$ cat config.mk
export PLATFORM = ihp-sg13g2
export DESIGN_NAME = prepare_scanline
export DESIGN_NICKNAME = d
export VERILOG_FILES = /design/src/rtl/prepare_scanline.sv
export SDC_FILE = /design/constraint.sdc
export NUM_CORES = 1
export LEC_CHECK = 0
export BUFFER_PORTS_ARGS = -buffer_cell sg13g2_buf_2
export CAP_MARGIN = 20
export CORE_AREA = 30 30 229 232
export DETAILED_ROUTE_END_ITERATION = 10
export DIE_AREA = 0 0 259 262
export GPL_ROUTABILITY_DRIVEN = 0
export PLACE_DENSITY = 0.93
export SLEW_MARGIN = 20
export SYNTH_ARGS = -nofsm -noshare
export SYNTH_HDL_FRONTEND = slang
export SYNTH_SLANG_ARGS = --single-unit
$ cat constraint.sdc
create_clock -name clk -period 2.85 [get_ports clk]
set_clock_uncertainty 0.1 [all_clocks]
set_input_delay 0.57 -clock clk [delete_from_list [all_inputs] [get_ports clk]]
set_output_delay 0.57 -clock clk [all_outputs]
set_load 0.005 [all_outputs]
$ cat src/rtl/prepare_scanline.sv
`default_nettype none
// ============================================================================
// Module  : prepare_scanline
// Purpose : Per-scanline sprite evaluator. When the scanline changes, OAM is
//           scanned once. The OAM addresses of the first maxObjectPerLine
//           objects whose vertical span covers the latched line are packed
//           into BufferArray as {index, valid}.
// Ports   : clk            - rising-edge clock
//           reset          - asynchronous, active-low reset
//           oam_data[31:0] - OAM word for the address driven last cycle
//                            ([9:0] y, [19:10] x, [31:20] attributes)
//           sx[9:0]        - current pixel x (not used for selection)
//           sy[9:0]        - current scanline
//           oam_addr       - OAM read address
//           BufferArray    - entry j = {oam index, valid}, valid is bit 0
//           line_prepeared - buffer complete and stable for latched line
// Revision: 1.0 - initial release
// ============================================================================
module prepare_scanline #(
  parameter int maxObjectPerLine = 32,
  parameter int OAMMaxObjects    = 256,
  parameter int OAM_ADDR_SIZE    = 6,
  parameter int OBJ_HEIGHT       = 16
) (
  input  logic                                             clk,
  input  logic                                             reset,
  input  logic [31:0]                                      oam_data,
  input  logic [9:0]                                       sx,
  input  logic [9:0]                                       sy,
  output logic [OAM_ADDR_SIZE-1:0]                         oam_addr,
  output logic [maxObjectPerLine-1:0][OAM_ADDR_SIZE:0]     BufferArray,
  output logic                                             line_prepeared
);

  localparam int ADDR_SPAN = 1 << OAM_ADDR_SIZE;
  localparam int NUM_OBJ   = (OAMMaxObjects < ADDR_SPAN) ? OAMMaxObjects : ADDR_SPAN;
  localparam int CNT_W     = $clog2(maxObjectPerLine + 1);

  localparam logic [OAM_ADDR_SIZE-1:0] LAST_ADDR = OAM_ADDR_SIZE'(NUM_OBJ - 1);
  localparam logic [CNT_W-1:0]         LAST_SLOT = CNT_W'(maxObjectPerLine - 1);
  localparam logic [CNT_W-1:0]         CNT_ONE   = CNT_W'(1);
  localparam logic [OAM_ADDR_SIZE-1:0] ADDR_ONE  = OAM_ADDR_SIZE'(1);
  localparam logic [10:0]              HEIGHT    = 11'(OBJ_HEIGHT);

  typedef enum logic [1:0] {
    ST_START = 2'd0,
    ST_SCAN  = 2'd1,
    ST_DONE  = 2'd2
  } state_t;

  typedef logic [maxObjectPerLine-1:0][OAM_ADDR_SIZE:0] buf_t;

  state_t                   state_q, state_d;
  logic [9:0]               line_q, line_d;
  logic [OAM_ADDR_SIZE-1:0] addr_q, addr_d;
  logic [OAM_ADDR_SIZE-1:0] eval_addr_q, eval_addr_d;  // address oam_data belongs to
  logic                     data_valid_q, data_valid_d; // oam_data is a scanned word
  logic [CNT_W-1:0]         hit_cnt_q, hit_cnt_d;
  buf_t                     buf_q, buf_d;
  logic                     ready_q, ready_d;

  logic [10:0] diff;
  logic        hit;

  // Sprite x and attribute bits do not take part in line selection.
  logic unused_inputs;
  assign unused_inputs = ^{sx, oam_data[31:10]};

  // 11-bit unsigned compare: the explicit >= check stops y near 1023 from
  // wrapping around and matching low lines.
  always_comb begin
    diff = {1'b0, line_q} - {1'b0, oam_data[9:0]};
    hit  = data_valid_q && (line_q >= oam_data[9:0]) && (diff < HEIGHT);
  end

  always_comb begin
    state_d      = state_q;
    line_d       = line_q;
    addr_d       = addr_q;
    eval_addr_d  = eval_addr_q;
    data_valid_d = data_valid_q;
    hit_cnt_d    = hit_cnt_q;
    buf_d        = buf_q;

    case (state_q)
      ST_START: begin
        line_d       = sy;
        buf_d        = '0;
        hit_cnt_d    = '0;
        addr_d       = '0;
        data_valid_d = 1'b0;
        state_d      = ST_SCAN;
      end

      ST_SCAN: begin
        // The word returned next cycle belongs to the address driven now.
        data_valid_d = 1'b1;
        eval_addr_d  = addr_q;
        if (addr_q != LAST_ADDR) begin
          addr_d = addr_q + ADDR_ONE;
        end

        if (hit) begin
          for (int j = 0; j < maxObjectPerLine; j++) begin
            if (hit_cnt_q == CNT_W'(j)) begin
              buf_d[j] = {eval_addr_q, 1'b1};
            end
          end
          hit_cnt_d = hit_cnt_q + CNT_ONE;
        end

        // Stop once the buffer is full or the last object has been judged;
        // the last write and the move to DONE share this cycle.
        if (data_valid_q && ((hit && (hit_cnt_q == LAST_SLOT)) ||
                             (eval_addr_q == LAST_ADDR))) begin
          state_d = ST_DONE;
          addr_d  = addr_q;
        end
      end

      ST_DONE: begin
        if (sy != line_q) begin
          state_d = ST_START;
        end
      end

      default: begin
        state_d = ST_START;
      end
    endcase

    ready_d = (state_d == ST_DONE);
  end

  always_ff @(posedge clk or negedge reset) begin
    if (!reset) begin
      state_q      <= ST_START;
      line_q       <= '0;
      addr_q       <= '0;
      eval_addr_q  <= '0;
      data_valid_q <= 1'b0;
      hit_cnt_q    <= '0;
      buf_q        <= '0;
      ready_q      <= 1'b0;
    end else begin
      state_q      <= state_d;
      line_q       <= line_d;
      addr_q       <= addr_d;
      eval_addr_q  <= eval_addr_d;
      data_valid_q <= data_valid_d;
      hit_cnt_q    <= hit_cnt_d;
      buf_q        <= buf_d;
      ready_q      <= ready_d;
    end
  end

  assign oam_addr       = addr_q;
  assign BufferArray    = buf_q;
  assign line_prepeared = ready_q;

endmodule
`default_nettype wire

**Word level (Yosys, flattened, before mapping)**

Index checks and enable logic that the tools add are counted.

- Word-level logic and storage cells: 201
- Output and inout port bits: 231
- Bits in latches: 0
- Memories kept: 0
- Bits in writable memories: 0
- Input port bits: 54
- Bits in registers: 256
- Bits in read-only memories: 0

- Reductions and logical operators: 42
- Shifts and indexed selects: 0
- Div/mod/pow operators: 0
- Multiply operators: 0
- Magnitude comparators: 2
- Bitwise logic cells: 0
- $add $sub $neg: 3
- Equality and inequality tests: 72
- Mux-type cells: 43

Operators by type and width:

| cell | number |
|---|---|
| 224-bit one-hot mux with 2 select lines | 1 |
| 224-bit 2-to-1 mux | 1 |
| 7-bit 2-to-1 mux | 32 |
| 3-bit AND reduction | 33 |
| 6-bit by 5-bit equality test with 1-bit output (second input constant) | 16 |
| 2-bit inequality test (second input constant) | 35 |
| 6-bit by 4-bit equality test with 1-bit output (second input constant) | 8 |
| 6-bit by 3-bit equality test with 1-bit output (second input constant) | 4 |
| 6-bit one-hot mux with 2 select lines | 2 |
| 6-bit 2-to-1 mux | 3 |
| 6-bit by 1-bit adder with 6-bit output (second input constant) | 2 |
| 6-bit by 2-bit equality test with 1-bit output (second input constant) | 2 |
| 11-bit by 5-bit < comparator with 1-bit output (second input constant) | 1 |
| 10-bit by 10-bit subtractor with 11-bit output | 1 |
| 10-bit >= comparator | 1 |
| 10-bit inequality test | 1 |
| 6-bit by 1-bit equality test with 1-bit output (second input constant) | 1 |
| 6-bit equality test (second input constant) | 1 |
| 6-bit logical NOT | 1 |
| 6-bit inequality test (second input constant) | 1 |
| 2-bit one-hot mux with 3 select lines | 1 |
| 2-bit equality test (second input constant) | 2 |
| 1-bit logical AND | 4 |
| 2-bit 2-to-1 mux | 2 |
| other kinds (6) | 6 |

**Logic depth before layout (Yosys ltp)**

Gate-level depths: netlist (run 1).

- Word-level depth: 9
- Depth in mapped cells: 15
- Depth with buffers taken out: 9

**Least setup slack after synthesis (run 1)**

Ideal clock, no wire load.

- Kind: input -> register
- From: in oam_data[0]
- To: reg buf_q (netlist bit BufferArray[184])
- Data required time: 2620 ps
- Buffers on the path: 3
- Stages on the path: 12
- Arrival time: 1922 ps
- Path slack: 698 ps
- Path through: nor2b_1 > a221oi_1 > or3_1 > a221oi_1 > o21ai_1 > a221oi_1 > buf_2 > and4_1 > buf_8 > nand4_1 > buf_4 > o21ai_1

- Longest elaborated chain between the ends: 5

Ends and longest elaborated chain:

| element | line | source |
|---|---|---|
| start: declaration | 27 | `input logic [31:0] oam_data,` |
| 10-bit by 10-bit subtractor with 11-bit output / 10-bit >= comparator (equally long branches) | 72, 73 |  |
| 11-bit by 5-bit < comparator with 1-bit output / 1-bit logical AND (equally long branches) | 73 | `hit = data_valid_q && (line_q >= oam_data[9:0]) && (diff < HEIGHT);` |
| 1-bit logical AND (*) | 73 |  |
| 2-bit inequality test (no line) (*) | -- |  |
| 3-bit AND reduction (no line) (*) | -- |  |
| end signal: assignment | 152 | `buf_q <= buf_d;` |
| end: declaration | 59 | `buf_t buf_q, buf_d;` |

Every way passes the cells marked *; elsewhere a longest branch is shown, timed or not.
A chain may end at the register's enable or synchronous reset.

**Final worst setup path (run 1)**

- From: in oam_data[8]
- To: reg buf_q (netlist bit BufferArray[215])

Same word-level chain as after synthesis.

==> impl_results.md, run 1 <==
* Post-synth top area cell: dfrbpq_1
* P per Cell Area at 388 nW/um^2
* Highest Clock Rate at 403 MHz
* CTS root buffer: buf_8
* Number of different library cells in the post-synthesis netlist at 33
* Final std cell area, no fill at 25300 um^2
* GR Overflow Total at 0
* Worst Hold Depth at 2
* Start point of the worst hold path: BufferArray[124]
* Portion of the clock cycle consumed by the worst path in the final layout at 0.870
* Arr. time, crit path at 2.54 ns
* Final WL at 56400 um
* Total area of sequential cells at 12500 um^2
* Routed wire length per instance at 36.4 um
* Die width at 259 um
* Synth-to-Final Area Change at 20.0%
* CTS HTree Levels at 3
* Hold buffer count at cts at 0
* Total number of vias at 10821
* Via count of the first global-routing pass at 10328
* Data required time of the worst path at 2.91 ns
* CTS Buf Count at 41
* Slew at the pin closest to its max-slew limit at 0.467 ns
* Portion of the post-synthesis area used by sequential elements at 0.592
* Endpoint kind of the worst setup timing path: register
* Reg2Reg Launch Point: line_q[4]
* Final setup fails at 0
* Antenna Nets Post-Route at 0
* Synthesized-area fraction occupied by ao, oa, aoi and oai cells at 0.137
* Setup Fix Bufs, Post-CTS at 0
* Reg2reg path depth at 14
* Floorplan row count at 53
* Static power due to leakage at 1100 nW
* Number of primary I/O pins at 285
* Area of the die at 67900 um^2
* Post-synthesis instance area at 21100 um^2
* CTS Sinks at 255
* Type of the tightest min-delay check: reg2reg
* Multi-input gate area in the final layout at 7140 um^2
* Net total in the final layout at 1606
* Xor/xnor cell area share of the yosys netlist at 0.00825
* Wire length of the first global-routing pass at 81000 um
* Initial antenna violation count at 0
* Status: complete, no violations
* Post-synth top area share at 0.592
* Proportion of layout cells with a drive suffix above 1 at 0.206
* Clock tree from TritonCTS: done
* Post-cts gate resize count at 0
* Ratio of routed vias to standard cells at 6.98
* Simple-gate portion of the synthesized area at 0.183
* Leading post-synthesis cells by cell area: dfrbpq_1 59%, o21ai_1 11%, nand3_1 11%
* Post-route DRC violation count at 0
* Largest voltage drop on the vdd net at 4.05 mV
* Antenna diodes at 0
* Combined global-route utilization of all metal layers at 0.105
* Count of max-cap constraint violations at 0
* Clock transition at the register clock pins on the worst setup and hold paths after CTS at 0.03 ns
* Worst-case headroom to the max-slew limit at 0.814
* Initial DRC Count at 804
* Pin count of the biggest net entering global routing at 9
* Max Buffers Root-to-Sink at 3
* Final Critical Period at 2.48 ns
* Number of max-fanout violations in the final report at 0
* Number of I/O port buffers at 252
* Hold violation total from the final report at 0
* Die height at 262 um
* Floorplan Core Area at 39800 um^2
* Classification of the worst setup path: in2reg
* Clock insertion delay at the later pin of the skew report at 0.29 ns
* Dominant combinational cell family by area after synthesis: simple AND/OR/NAND/NOR gates
* Starting density of the core at 0.530
* DRT Pass-1 Iters at 5
* Number of tap instances at 0
* Final sum of negative setup slack at 0 ns
* RSZ-0062 raised after global routing: false
* Slew Limit Fails at 0
* Multiplexer share of the synthesized area at 0.00945
* Post-Syn Nets at 1239
* Mapped Avg Cell Area at 17.8 um^2
* Largest fanout on the critical path at 8
* Final Util at 0.637
* Source of the critical timing path: oam_data[8]
* Placed Instance Area at 23700 um^2
* Yosys warns at 1
* Crit path launch type: primary input
* Flop and latch count out of synthesis at 255
* Number of fill cells at 1838
* HPWL after detailed placement at 43900 um
* Gate Count Post-Synth at 1185
cells in the final DEF, fill, tap and decap left out, drive strengths merged, types with 3 or more instances in the layout:
| cell | Yosys | routed |
|---|---|---|
| buf | 146 | 511 |
| o21ai | 257 | 257 |
| dfrbpq | 255 | 255 |
| nand3 | 254 | 254 |
| nand2 | 51 | 51 |
| nor2 | 42 | 42 |
| nor2b | 22 | 22 |
| a21oi | 21 | 21 |
| inv | 19 | 20 |
| nand4 | 12 | 12 |
| nand2b | 12 | 12 |
| a221oi | 11 | 11 |
| mux2 | 11 | 11 |
| a21o | 10 | 10 |
| nor3 | 10 | 10 |
| and2 | 9 | 9 |
| nor4 | 8 | 8 |
| xor2 | 8 | 8 |
| or2 | 7 | 7 |
| a22oi | 7 | 7 |
| xnor2 | 4 | 4 |
| and3 | 3 | 3 |
per-layer routing:
layer   routed length, um  part of all wire  GRT usage
Metal2              27700              0.49      0.261
Metal3              25000              0.44      0.163
Metal4               3670             0.065    0.00727
Metal5                  0                 0          0
cells in the mapped netlist:
cell / count
nor3_1: 10
or2_1: 7
mux2_1: 11
and2_1: 9
buf_1: 78
nand2b_2: 1
or4_1: 1
o21ai_1: 257
nor4_1: 8
nand3b_1: 1
or3_1: 2
nor2b_2: 1
buf_4: 31
dfrbpq_1: 255
nand2_1: 50
and3_1: 3
inv_1: 19
xor2_1: 8
buf_8: 2
buf_2: 35
a221oi_1: 11
nand4_1: 12
xnor2_1: 4
nand3_1: 254
a21oi_2: 1
a21oi_1: 20
nand2b_1: 11
nor2b_1: 21
and4_1: 2
a21o_1: 10
nor2_1: 42
nand2_2: 1
a22oi_1: 7
cell type report:
type / count / share of cell area
sequential: 255 / 0.493
multi-input combinational: 765 / 0.282
timing repair buffer: 470 / 0.156
clock buffer: 41 / 0.0656
inverter: 19 / 0.00408
clock inverter: 1 / 0.000215
critical path, stage by stage:
cell	delay, ns
buf_2	0.07
xnor2_1	0.22
nor2b_1	0.17
o21ai_1	0.06
nand4_1	0.06
nand3_1	0.10
a221oi_1	0.19
buf_4	0.15
buf_1	0.13
buf_1	0.13
buf_1	0.14
nand3_1	0.22
buf_1	0.19
nand3_1	0.08
o21ai_1	0.06
flip-flops by register name, summed over array words and instances (netlist names):
name and cells:
line_prepeared 1, state_q 1, line_q 10, hit_cnt_q 6, eval_addr_q 6, oam_addr 6
data_valid_q 1, BufferArray 224
power breakdown:
group	switching [W]	internal, W
sequential	0.000173	0.00517
combinational	0.00111	0.000488
clock	0.00102	0.00186
cells by family after synthesis:
family	Yosys count
XOR/XNOR	12
buffers and inverters	165
multiplexers	11
AO/OA/AOI/OAI	306
flip-flops	255
AND/OR/NAND/NOR	436
per-stage QoR:
step                cells  setup WS (ns)  power, W  hold WS (ns)
global route         1551          0.184    0.0101         0.194
global placement     1509          0.161   0.00689         0.174
CTS                  1551          0.405   0.00980         0.187
detailed placement   1509          0.110   0.00694         0.179
floorplan            1185          0.698   0.00628         0.175
finish               1551          0.371   0.00982         0.187
worst paths after layout:
| check | end | slack, ns |
|---|---|---|
| setup / recovery | BufferArray[215] | 0.37 |
| hold / removal | BufferArray[124] | 0.19 |
| setup reg to reg | BufferArray[215] | 0.44 |
| hold reg to reg | BufferArray[124] | 0.19 |
| max in group asynchronous | BufferArray[211] | 1.36 |
| min in group asynchronous | BufferArray[180] | 0.46 |
No activity file was read; power rests on OpenSTA's default activity.
==> run 2: changes to the inputs <==
--- a/config.mk
+++ b/config.mk
@@ -7,11 +7,13 @@
 export LEC_CHECK = 0
 export BUFFER_PORTS_ARGS = -buffer_cell sg13g2_buf_2
 export CAP_MARGIN = 20
-export CORE_AREA = 30 30 229 232
+export CORE_AREA = 22 22 221 224
 export DETAILED_ROUTE_END_ITERATION = 10
-export DIE_AREA = 0 0 259 262
+export DIE_AREA = 0 0 243 246
 export GPL_ROUTABILITY_DRIVEN = 0
 export PLACE_DENSITY = 0.93
+export RECOVER_POWER = 100
+export SETUP_SLACK_MARGIN = 0.1
 export SLEW_MARGIN = 20
 export SYNTH_ARGS = -nofsm -noshare
 export SYNTH_HDL_FRONTEND = slang
==> impl_results.md, run 2 (synthesis gave the netlist of run 1 again) <==
* Net total in the final layout at 1595 (was 1606)
* Reg-to-reg setup timing slack at 0.32 ns (was 0.44 ns)
* Highest-count cells in the layout ignoring fill and taps: 432 x buf_1, 257 x o21ai_1, 255 x dfrbpq_1, 254 x nand3_1, 51 x nand2_1 (was 269 x buf_2, 257 x o21ai_1, 255 x dfrbpq_1, 254 x nand3_1, 195 x buf_1)
* CTS Buf Count at 41 (unchanged)
* Ratio of routed vias to standard cells at 7.07 (was 6.98)
* Number of max-fanout violations in the final report at 0 (unchanged)
* Hold buffer count at cts at 0 (unchanged)
* Initial DRC Count at 986 (was 804)
* Proportion of layout cells with a drive suffix above 1 at 0.0461 (was 0.206)
* Data required time of the worst path at 2.91 ns (about the same)
* Post-cts gate resize count at 0 (unchanged)
* Post-route DRC violation count at 0 (unchanged)
* Routed wire length per instance at 35.8 um (was 36.4 um)
* Worst Hold Depth at 2 (unchanged)
* Type of the tightest min-delay check: reg2reg (unchanged)
* Largest voltage drop on the vdd net at 8.93 mV (was 4.05 mV)
* Number of I/O port buffers at 252 (unchanged)
* WHS Endpoint: BufferArray[212] (was BufferArray[124])
* Total number of vias at 10890 (was 10821)
* CTS HTree Levels at 3 (unchanged)
* Via count of the first global-routing pass at 10426 (was 10328)
* Floorplan Core Area at 39800 um^2 (unchanged)
* Worst hold slack at 0.186 ns (was 0.187 ns)
* Setup Fix Bufs, Post-CTS at 0 (unchanged)
* RSZ-0062 raised after global routing: false (unchanged)
* Slew Limit Fails at 0 (unchanged)
* Max Buffers Root-to-Sink at 3 (unchanged)
* Number of primary I/O pins at 285 (unchanged)
* Area of the die at 59800 um^2 (was 67900 um^2)
* CTS root buffer: buf_8 (unchanged)
* Endpoint kind of the worst setup timing path: register (unchanged)
* Highest Clock Rate at 380 MHz (was 403 MHz)
* Wire length of the first global-routing pass at 81300 um (was 81000 um)
* Flip-flop count of the largest register, all copies and words added at 224 (unchanged)
* Clock transition at the register clock pins on the worst setup and hold paths after CTS at 0.02 ns (was 0.03 ns)
* Number of tap instances at 0 (unchanged)
* Pin count of the biggest net entering global routing at 9 (unchanged)
* Final sum of negative setup slack at 0 ns (unchanged)
* Final Critical Period at 2.63 ns (was 2.48 ns)
* Largest fanout on the critical path at 8 (unchanged)
* Source of the critical timing path: oam_data[8] (unchanged)
* Slew at the pin closest to its max-slew limit at 0.458 ns (was 0.467 ns)
* Arr. time, crit path at 2.68 ns (was 2.54 ns)
* Leading cell type in the layout, fill and taps excluded: buf_1 (was buf_2)
* Worst-case headroom to the max-slew limit at 0.817 (was 0.814)
* DRT Pass-1 Iters at 5 (unchanged)
* Start point of the worst hold path: BufferArray[212] (was BufferArray[124])
* Antenna Nets Post-Route at 0 (unchanged)
* Final Util at 0.623 (was 0.637)
* Final WL at 55100 um (was 56400 um)
* P per Cell Area at 396 nW/um^2 (was 388 nW/um^2)
* Crit path launch type: primary input (unchanged)
* Number of fill cells at 2015 (was 1838)
* GR Overflow Total at 0 (unchanged)
* Final setup fails at 0 (unchanged)
* Status: complete, no violations (unchanged)
* Combined global-route utilization of all metal layers at 0.118 (was 0.105)
* Reg2reg path depth at 13 (was 14)
* Clock tree from TritonCTS: done (unchanged)
* Reg2Reg Launch Point: line_q[2] (was line_q[4])
* Die width at 243 um (was 259 um)
* Static power due to leakage at 1090 nW (was 1100 nW)
* Initial antenna violation count at 0 (unchanged)
* Clock insertion delay at the later pin of the skew report at 0.29 ns (about the same)
* Die height at 246 um (was 262 um)
* Destination of the worst register-to-register timing path: BufferArray[36] (was BufferArray[215])
* Synth-to-Final Area Change at 17.4% (was 20.0%)
* Classification of the worst setup path: in2reg (unchanged)
* Starting density of the core at 0.530 (unchanged)
* Count of max-cap constraint violations at 0 (unchanged)
* CTS Sinks at 255 (unchanged)
* Portion of the clock cycle consumed by the worst path in the final layout at 0.922 (was 0.870)
* Hold violation total from the final report at 0 (unchanged)
* HPWL after detailed placement at 42100 um (was 43900 um)
* Floorplan row count at 53 (unchanged)
* Antenna diodes at 0 (unchanged)
-- run 2: power by group --
group          switching [W]  internal [W]
registers           0.000177       0.00517
clock network        0.00103       0.00186
logic                0.00110      0.000467
-- run 2: per-layer routing --
| metal | GRT usage | part of all wire | routed length, um | vias to the layer above |
|---|---|---|---|---|
| Metal4 | 0.00879 | 0.069 | 3780 | 9 |
| Metal5 | 0.000582 | 0.00084 | 46 | - |
| Metal1 | - | - | - | 5071 |
| Metal3 | 0.179 | 0.44 | 24100 | 605 |
| Metal2 | 0.296 | 0.49 | 27200 | 5205 |
-- run 2: stage by stage --
step | instances | area, um^2 | worst slack, ns | total power [W]
floorplan | 1185 | 21100 | 0.698 | 0.00628
detailed placement | 1498 | 23600 | 0.0980 | 0.00695
CTS | 1540 | 25300 | 0.409 | 0.00982
finish | 1540 | 24800 | 0.221 | 0.00981
global route | 1540 | 24800 | 0.101 | 0.0101
global placement | 1498 | 23600 | 0.189 | 0.00689
-- run 2: critical path, cell delays in order --
cell	delay, ns
buf_1	0.09
xnor2_1	0.26
nor2b_1	0.16
o21ai_1	0.05
nand4_1	0.06
nand3_1	0.10
a221oi_1	0.30
buf_1	0.25
buf_1	0.20
nand3_1	0.30
buf_1	0.20
nand3_1	0.08
o21ai_1	0.07
-- run 2: final cells by class --
type	count	area, um^2	share of cell area
inverters	19	103	0.00417
flip-flops and latches	255	12500	0.504
repair buffers	459	3390	0.137
clock inverters	1	5.44	0.000220
clock buffers	41	1660	0.0671
multi-input cells	765	7130	0.288
-- run 2: how the worst max path moves through the flow --
stage | endpoint | cells past startpoint | slack, ns
final | BufferArray[5] | 13 | 0.22
after global routing | BufferArray[5] | 13 | 0.10
after CTS | BufferArray[5] | 13 | 0.41
after detailed placement | BufferArray[85] | 13 | 0.1
after global placement | BufferArray[86] | 13 | 0.19
after floorplan | BufferArray[184] | 12 | 0.70
==> run 3: changes to the inputs <==
--- a/config.mk
+++ b/config.mk
@@ -5,6 +5,7 @@
 export SDC_FILE = /design/constraint.sdc
 export NUM_CORES = 1
 export LEC_CHECK = 0
+export ABC_CLOCK_PERIOD_IN_PS = 2850
 export BUFFER_PORTS_ARGS = -buffer_cell sg13g2_buf_2
 export CAP_MARGIN = 20
 export CORE_AREA = 22 22 221 224
@@ -12,7 +13,6 @@
 export DIE_AREA = 0 0 243 246
 export GPL_ROUTABILITY_DRIVEN = 0
 export PLACE_DENSITY = 0.93
-export RECOVER_POWER = 100
 export SETUP_SLACK_MARGIN = 0.1
 export SLEW_MARGIN = 20
 export SYNTH_ARGS = -nofsm -noshare
==> impl_results.md, run 3 (synthesis gave the netlist of run 1 again) <==
* CTS Sinks at 255 (unchanged)
* Ratio of routed vias to standard cells at 7.07 (about the same)
* Source of the critical timing path: oam_data[8] (unchanged)
* Proportion of layout cells with a drive suffix above 1 at 0.209 (was 0.0461)
* Combined global-route utilization of all metal layers at 0.118 (unchanged)
* Pin count of the biggest net entering global routing at 9 (unchanged)
* Clock tree from TritonCTS: done (unchanged)
* RSZ-0062 raised after global routing: false (unchanged)
* GR Overflow Total at 0 (unchanged)
* Slew at the pin closest to its max-slew limit at 0.454 ns (was 0.458 ns)
* Floorplan Core Area at 39800 um^2 (unchanged)
* Final Critical Period at 2.52 ns (was 2.63 ns)
* HPWL after detailed placement at 42100 um (unchanged)
* Setup Fix Bufs, Post-CTS at 0 (unchanged)
* Via count of the first global-routing pass at 10426 (unchanged)
* Post-route DRC violation count at 0 (unchanged)
* Reg2Reg Launch Point: line_q[4] (was line_q[2])
* Initial DRC Count at 1099 (was 986)
* Final std cell area, no fill at 25300 um^2 (was 24800 um^2)
* CTS root buffer: buf_8 (unchanged)
* Portion of the clock cycle consumed by the worst path in the final layout at 0.884 (was 0.922)
* Endpoint kind of the worst setup timing path: register (unchanged)
* Final sum of negative setup slack at 0 ns (unchanged)
* Arr. time, crit path at 2.58 ns (was 2.68 ns)
* Initial antenna violation count at 0 (unchanged)
* Data required time of the worst path at 2.91 ns (about the same)
* Max Buffers Root-to-Sink at 3 (unchanged)
* Placed Instance Area at 23600 um^2 (unchanged)
* DRT Pass-1 Iters at 6 (was 5)
* Wire length of the first global-routing pass at 81300 um (unchanged)
* Worst Setup EP: BufferArray[5] (unchanged)
* Classification of the worst setup path: in2reg (unchanged)
* Worst hold slack at 0.184 ns (was 0.186 ns)
* Worst-case headroom to the max-slew limit at 0.819 (was 0.817)
* Count of max-cap constraint violations at 0 (unchanged)
* Reg-to-reg setup timing slack at 0.41 ns (was 0.32 ns)
* CTS Buf Count at 41 (unchanged)
* Final setup fails at 0 (unchanged)
* P per Cell Area at 389 nW/um^2 (was 396 nW/um^2)
* Highest Clock Rate at 397 MHz (was 380 MHz)
* Die width at 243 um (unchanged)
* Leading cell type in the layout, fill and taps excluded: buf_2 (was buf_1)
* Static power due to leakage at 1100 nW (was 1090 nW)
* Status: complete, no violations (unchanged)
* Antenna Nets Post-Route at 0 (unchanged)
* Die height at 246 um (unchanged)
* Slew Limit Fails at 0 (unchanged)
* Hold violation total from the final report at 0 (unchanged)
* Destination of the worst register-to-register timing path: BufferArray[5] (was BufferArray[36])
* Crit path launch type: primary input (unchanged)
* Antenna diodes at 0 (unchanged)
* Hold buffer count at cts at 0 (unchanged)
* Post-route total power at 0.00984 W (was 0.00981 W)
* Largest voltage drop on the vdd net at 8.96 mV (was 8.93 mV)
* Highest-count cells in the layout ignoring fill and taps: 269 x buf_2, 257 x o21ai_1, 255 x dfrbpq_1, 254 x nand3_1, 182 x buf_1 (was 432 x buf_1, 257 x o21ai_1, 255 x dfrbpq_1, 254 x nand3_1, 51 x nand2_1)
* Number of primary I/O pins at 285 (unchanged)
* Total number of vias at 10883 (was 10890)
* Floorplan row count at 53 (unchanged)
* Final Util at 0.635 (was 0.623)
* Synth-to-Final Area Change at 19.8% (was 17.4%)
* Flip-flop count of the largest register, all copies and words added at 224 (unchanged)
* Type of the tightest min-delay check: reg2reg (unchanged)
* Post-cts gate resize count at 0 (unchanged)
* CTS HTree Levels at 3 (unchanged)
* Number of tap instances at 0 (unchanged)
* Number of max-fanout violations in the final report at 0 (unchanged)
* Net total in the final layout at 1595 (unchanged)
* Clock insertion delay at the later pin of the skew report at 0.29 ns (about the same)
* Area of the die at 59800 um^2 (unchanged)
* Clock transition at the register clock pins on the worst setup and hold paths after CTS at 0.02 ns (about the same)
* Final WL at 55300 um (was 55100 um)
* Start point of the worst hold path: BufferArray[97] (was BufferArray[212])
* Reg2reg path depth at 12 (was 13)
* Starting density of the core at 0.530 (unchanged)
* Largest fanout on the critical path at 8 (unchanged)
* Number of I/O port buffers at 252 (unchanged)
* Routed wire length per instance at 35.9 um (was 35.8 um)
[run 3: power by group]
| part | internal [W] | switching (W) |
|---|---|---|
| Clock | 0.00186 | 0.00103 |
| Sequential | 0.00517 | 0.000177 |
| Combinational | 0.000493 | 0.00111 |
[run 3: how the worst min path moves through the flow]
| stage | slack (ns) | depth (start not counted) | endpoint |
|---|---|---|---|
| floorplan | 0.17 | 2 | BufferArray[182] |
| global placement | 0.17 | 2 | BufferArray[148] |
| detailed placement | 0.18 | 2 | BufferArray[47] |
| CTS | 0.19 | 2 | BufferArray[212] |
| global route | 0.20 | 2 | BufferArray[97] |
| finish | 0.18 | 2 | BufferArray[97] |
[run 3: area by class of cell]
class	count	area (um^2)
flip-flops and latches	255	12500
repair buffers	459	3900
clock buffers	41	1660
fillers	1866	14500
inverters	19	103
clock inverters	1	5.44
multi-input cells	765	7140
[run 3: worst max-delay path, stage by stage]
cell and delay (ns):
buf_2 0.07, xnor2_1 0.24, nor2b_1 0.16, o21ai_1 0.05
nand4_1 0.06, nand3_1 0.10, a221oi_1 0.30, buf_2 0.21
buf_1 0.18, nand3_1 0.30, buf_2 0.19, nand3_1 0.06
o21ai_1 0.06
[run 3: per-stage QoR]
step,std cells,worst slack (ns)
CTS,1540,0.409
detailed placement,1498,0.0980
floorplan,1185,0.698
global placement,1498,0.189
finish,1540,0.330
global route,1540,0.198
[run 3: per-layer routing]
layer / wire length [um] / vias up / track usage
Metal1: - / 5076 / -
Metal4: 3420 / 10 / 0.00879
Metal5: 106 / - / 0.000582
Metal3: 24100 / 543 / 0.179
Metal2: 27600 / 5254 / 0.296
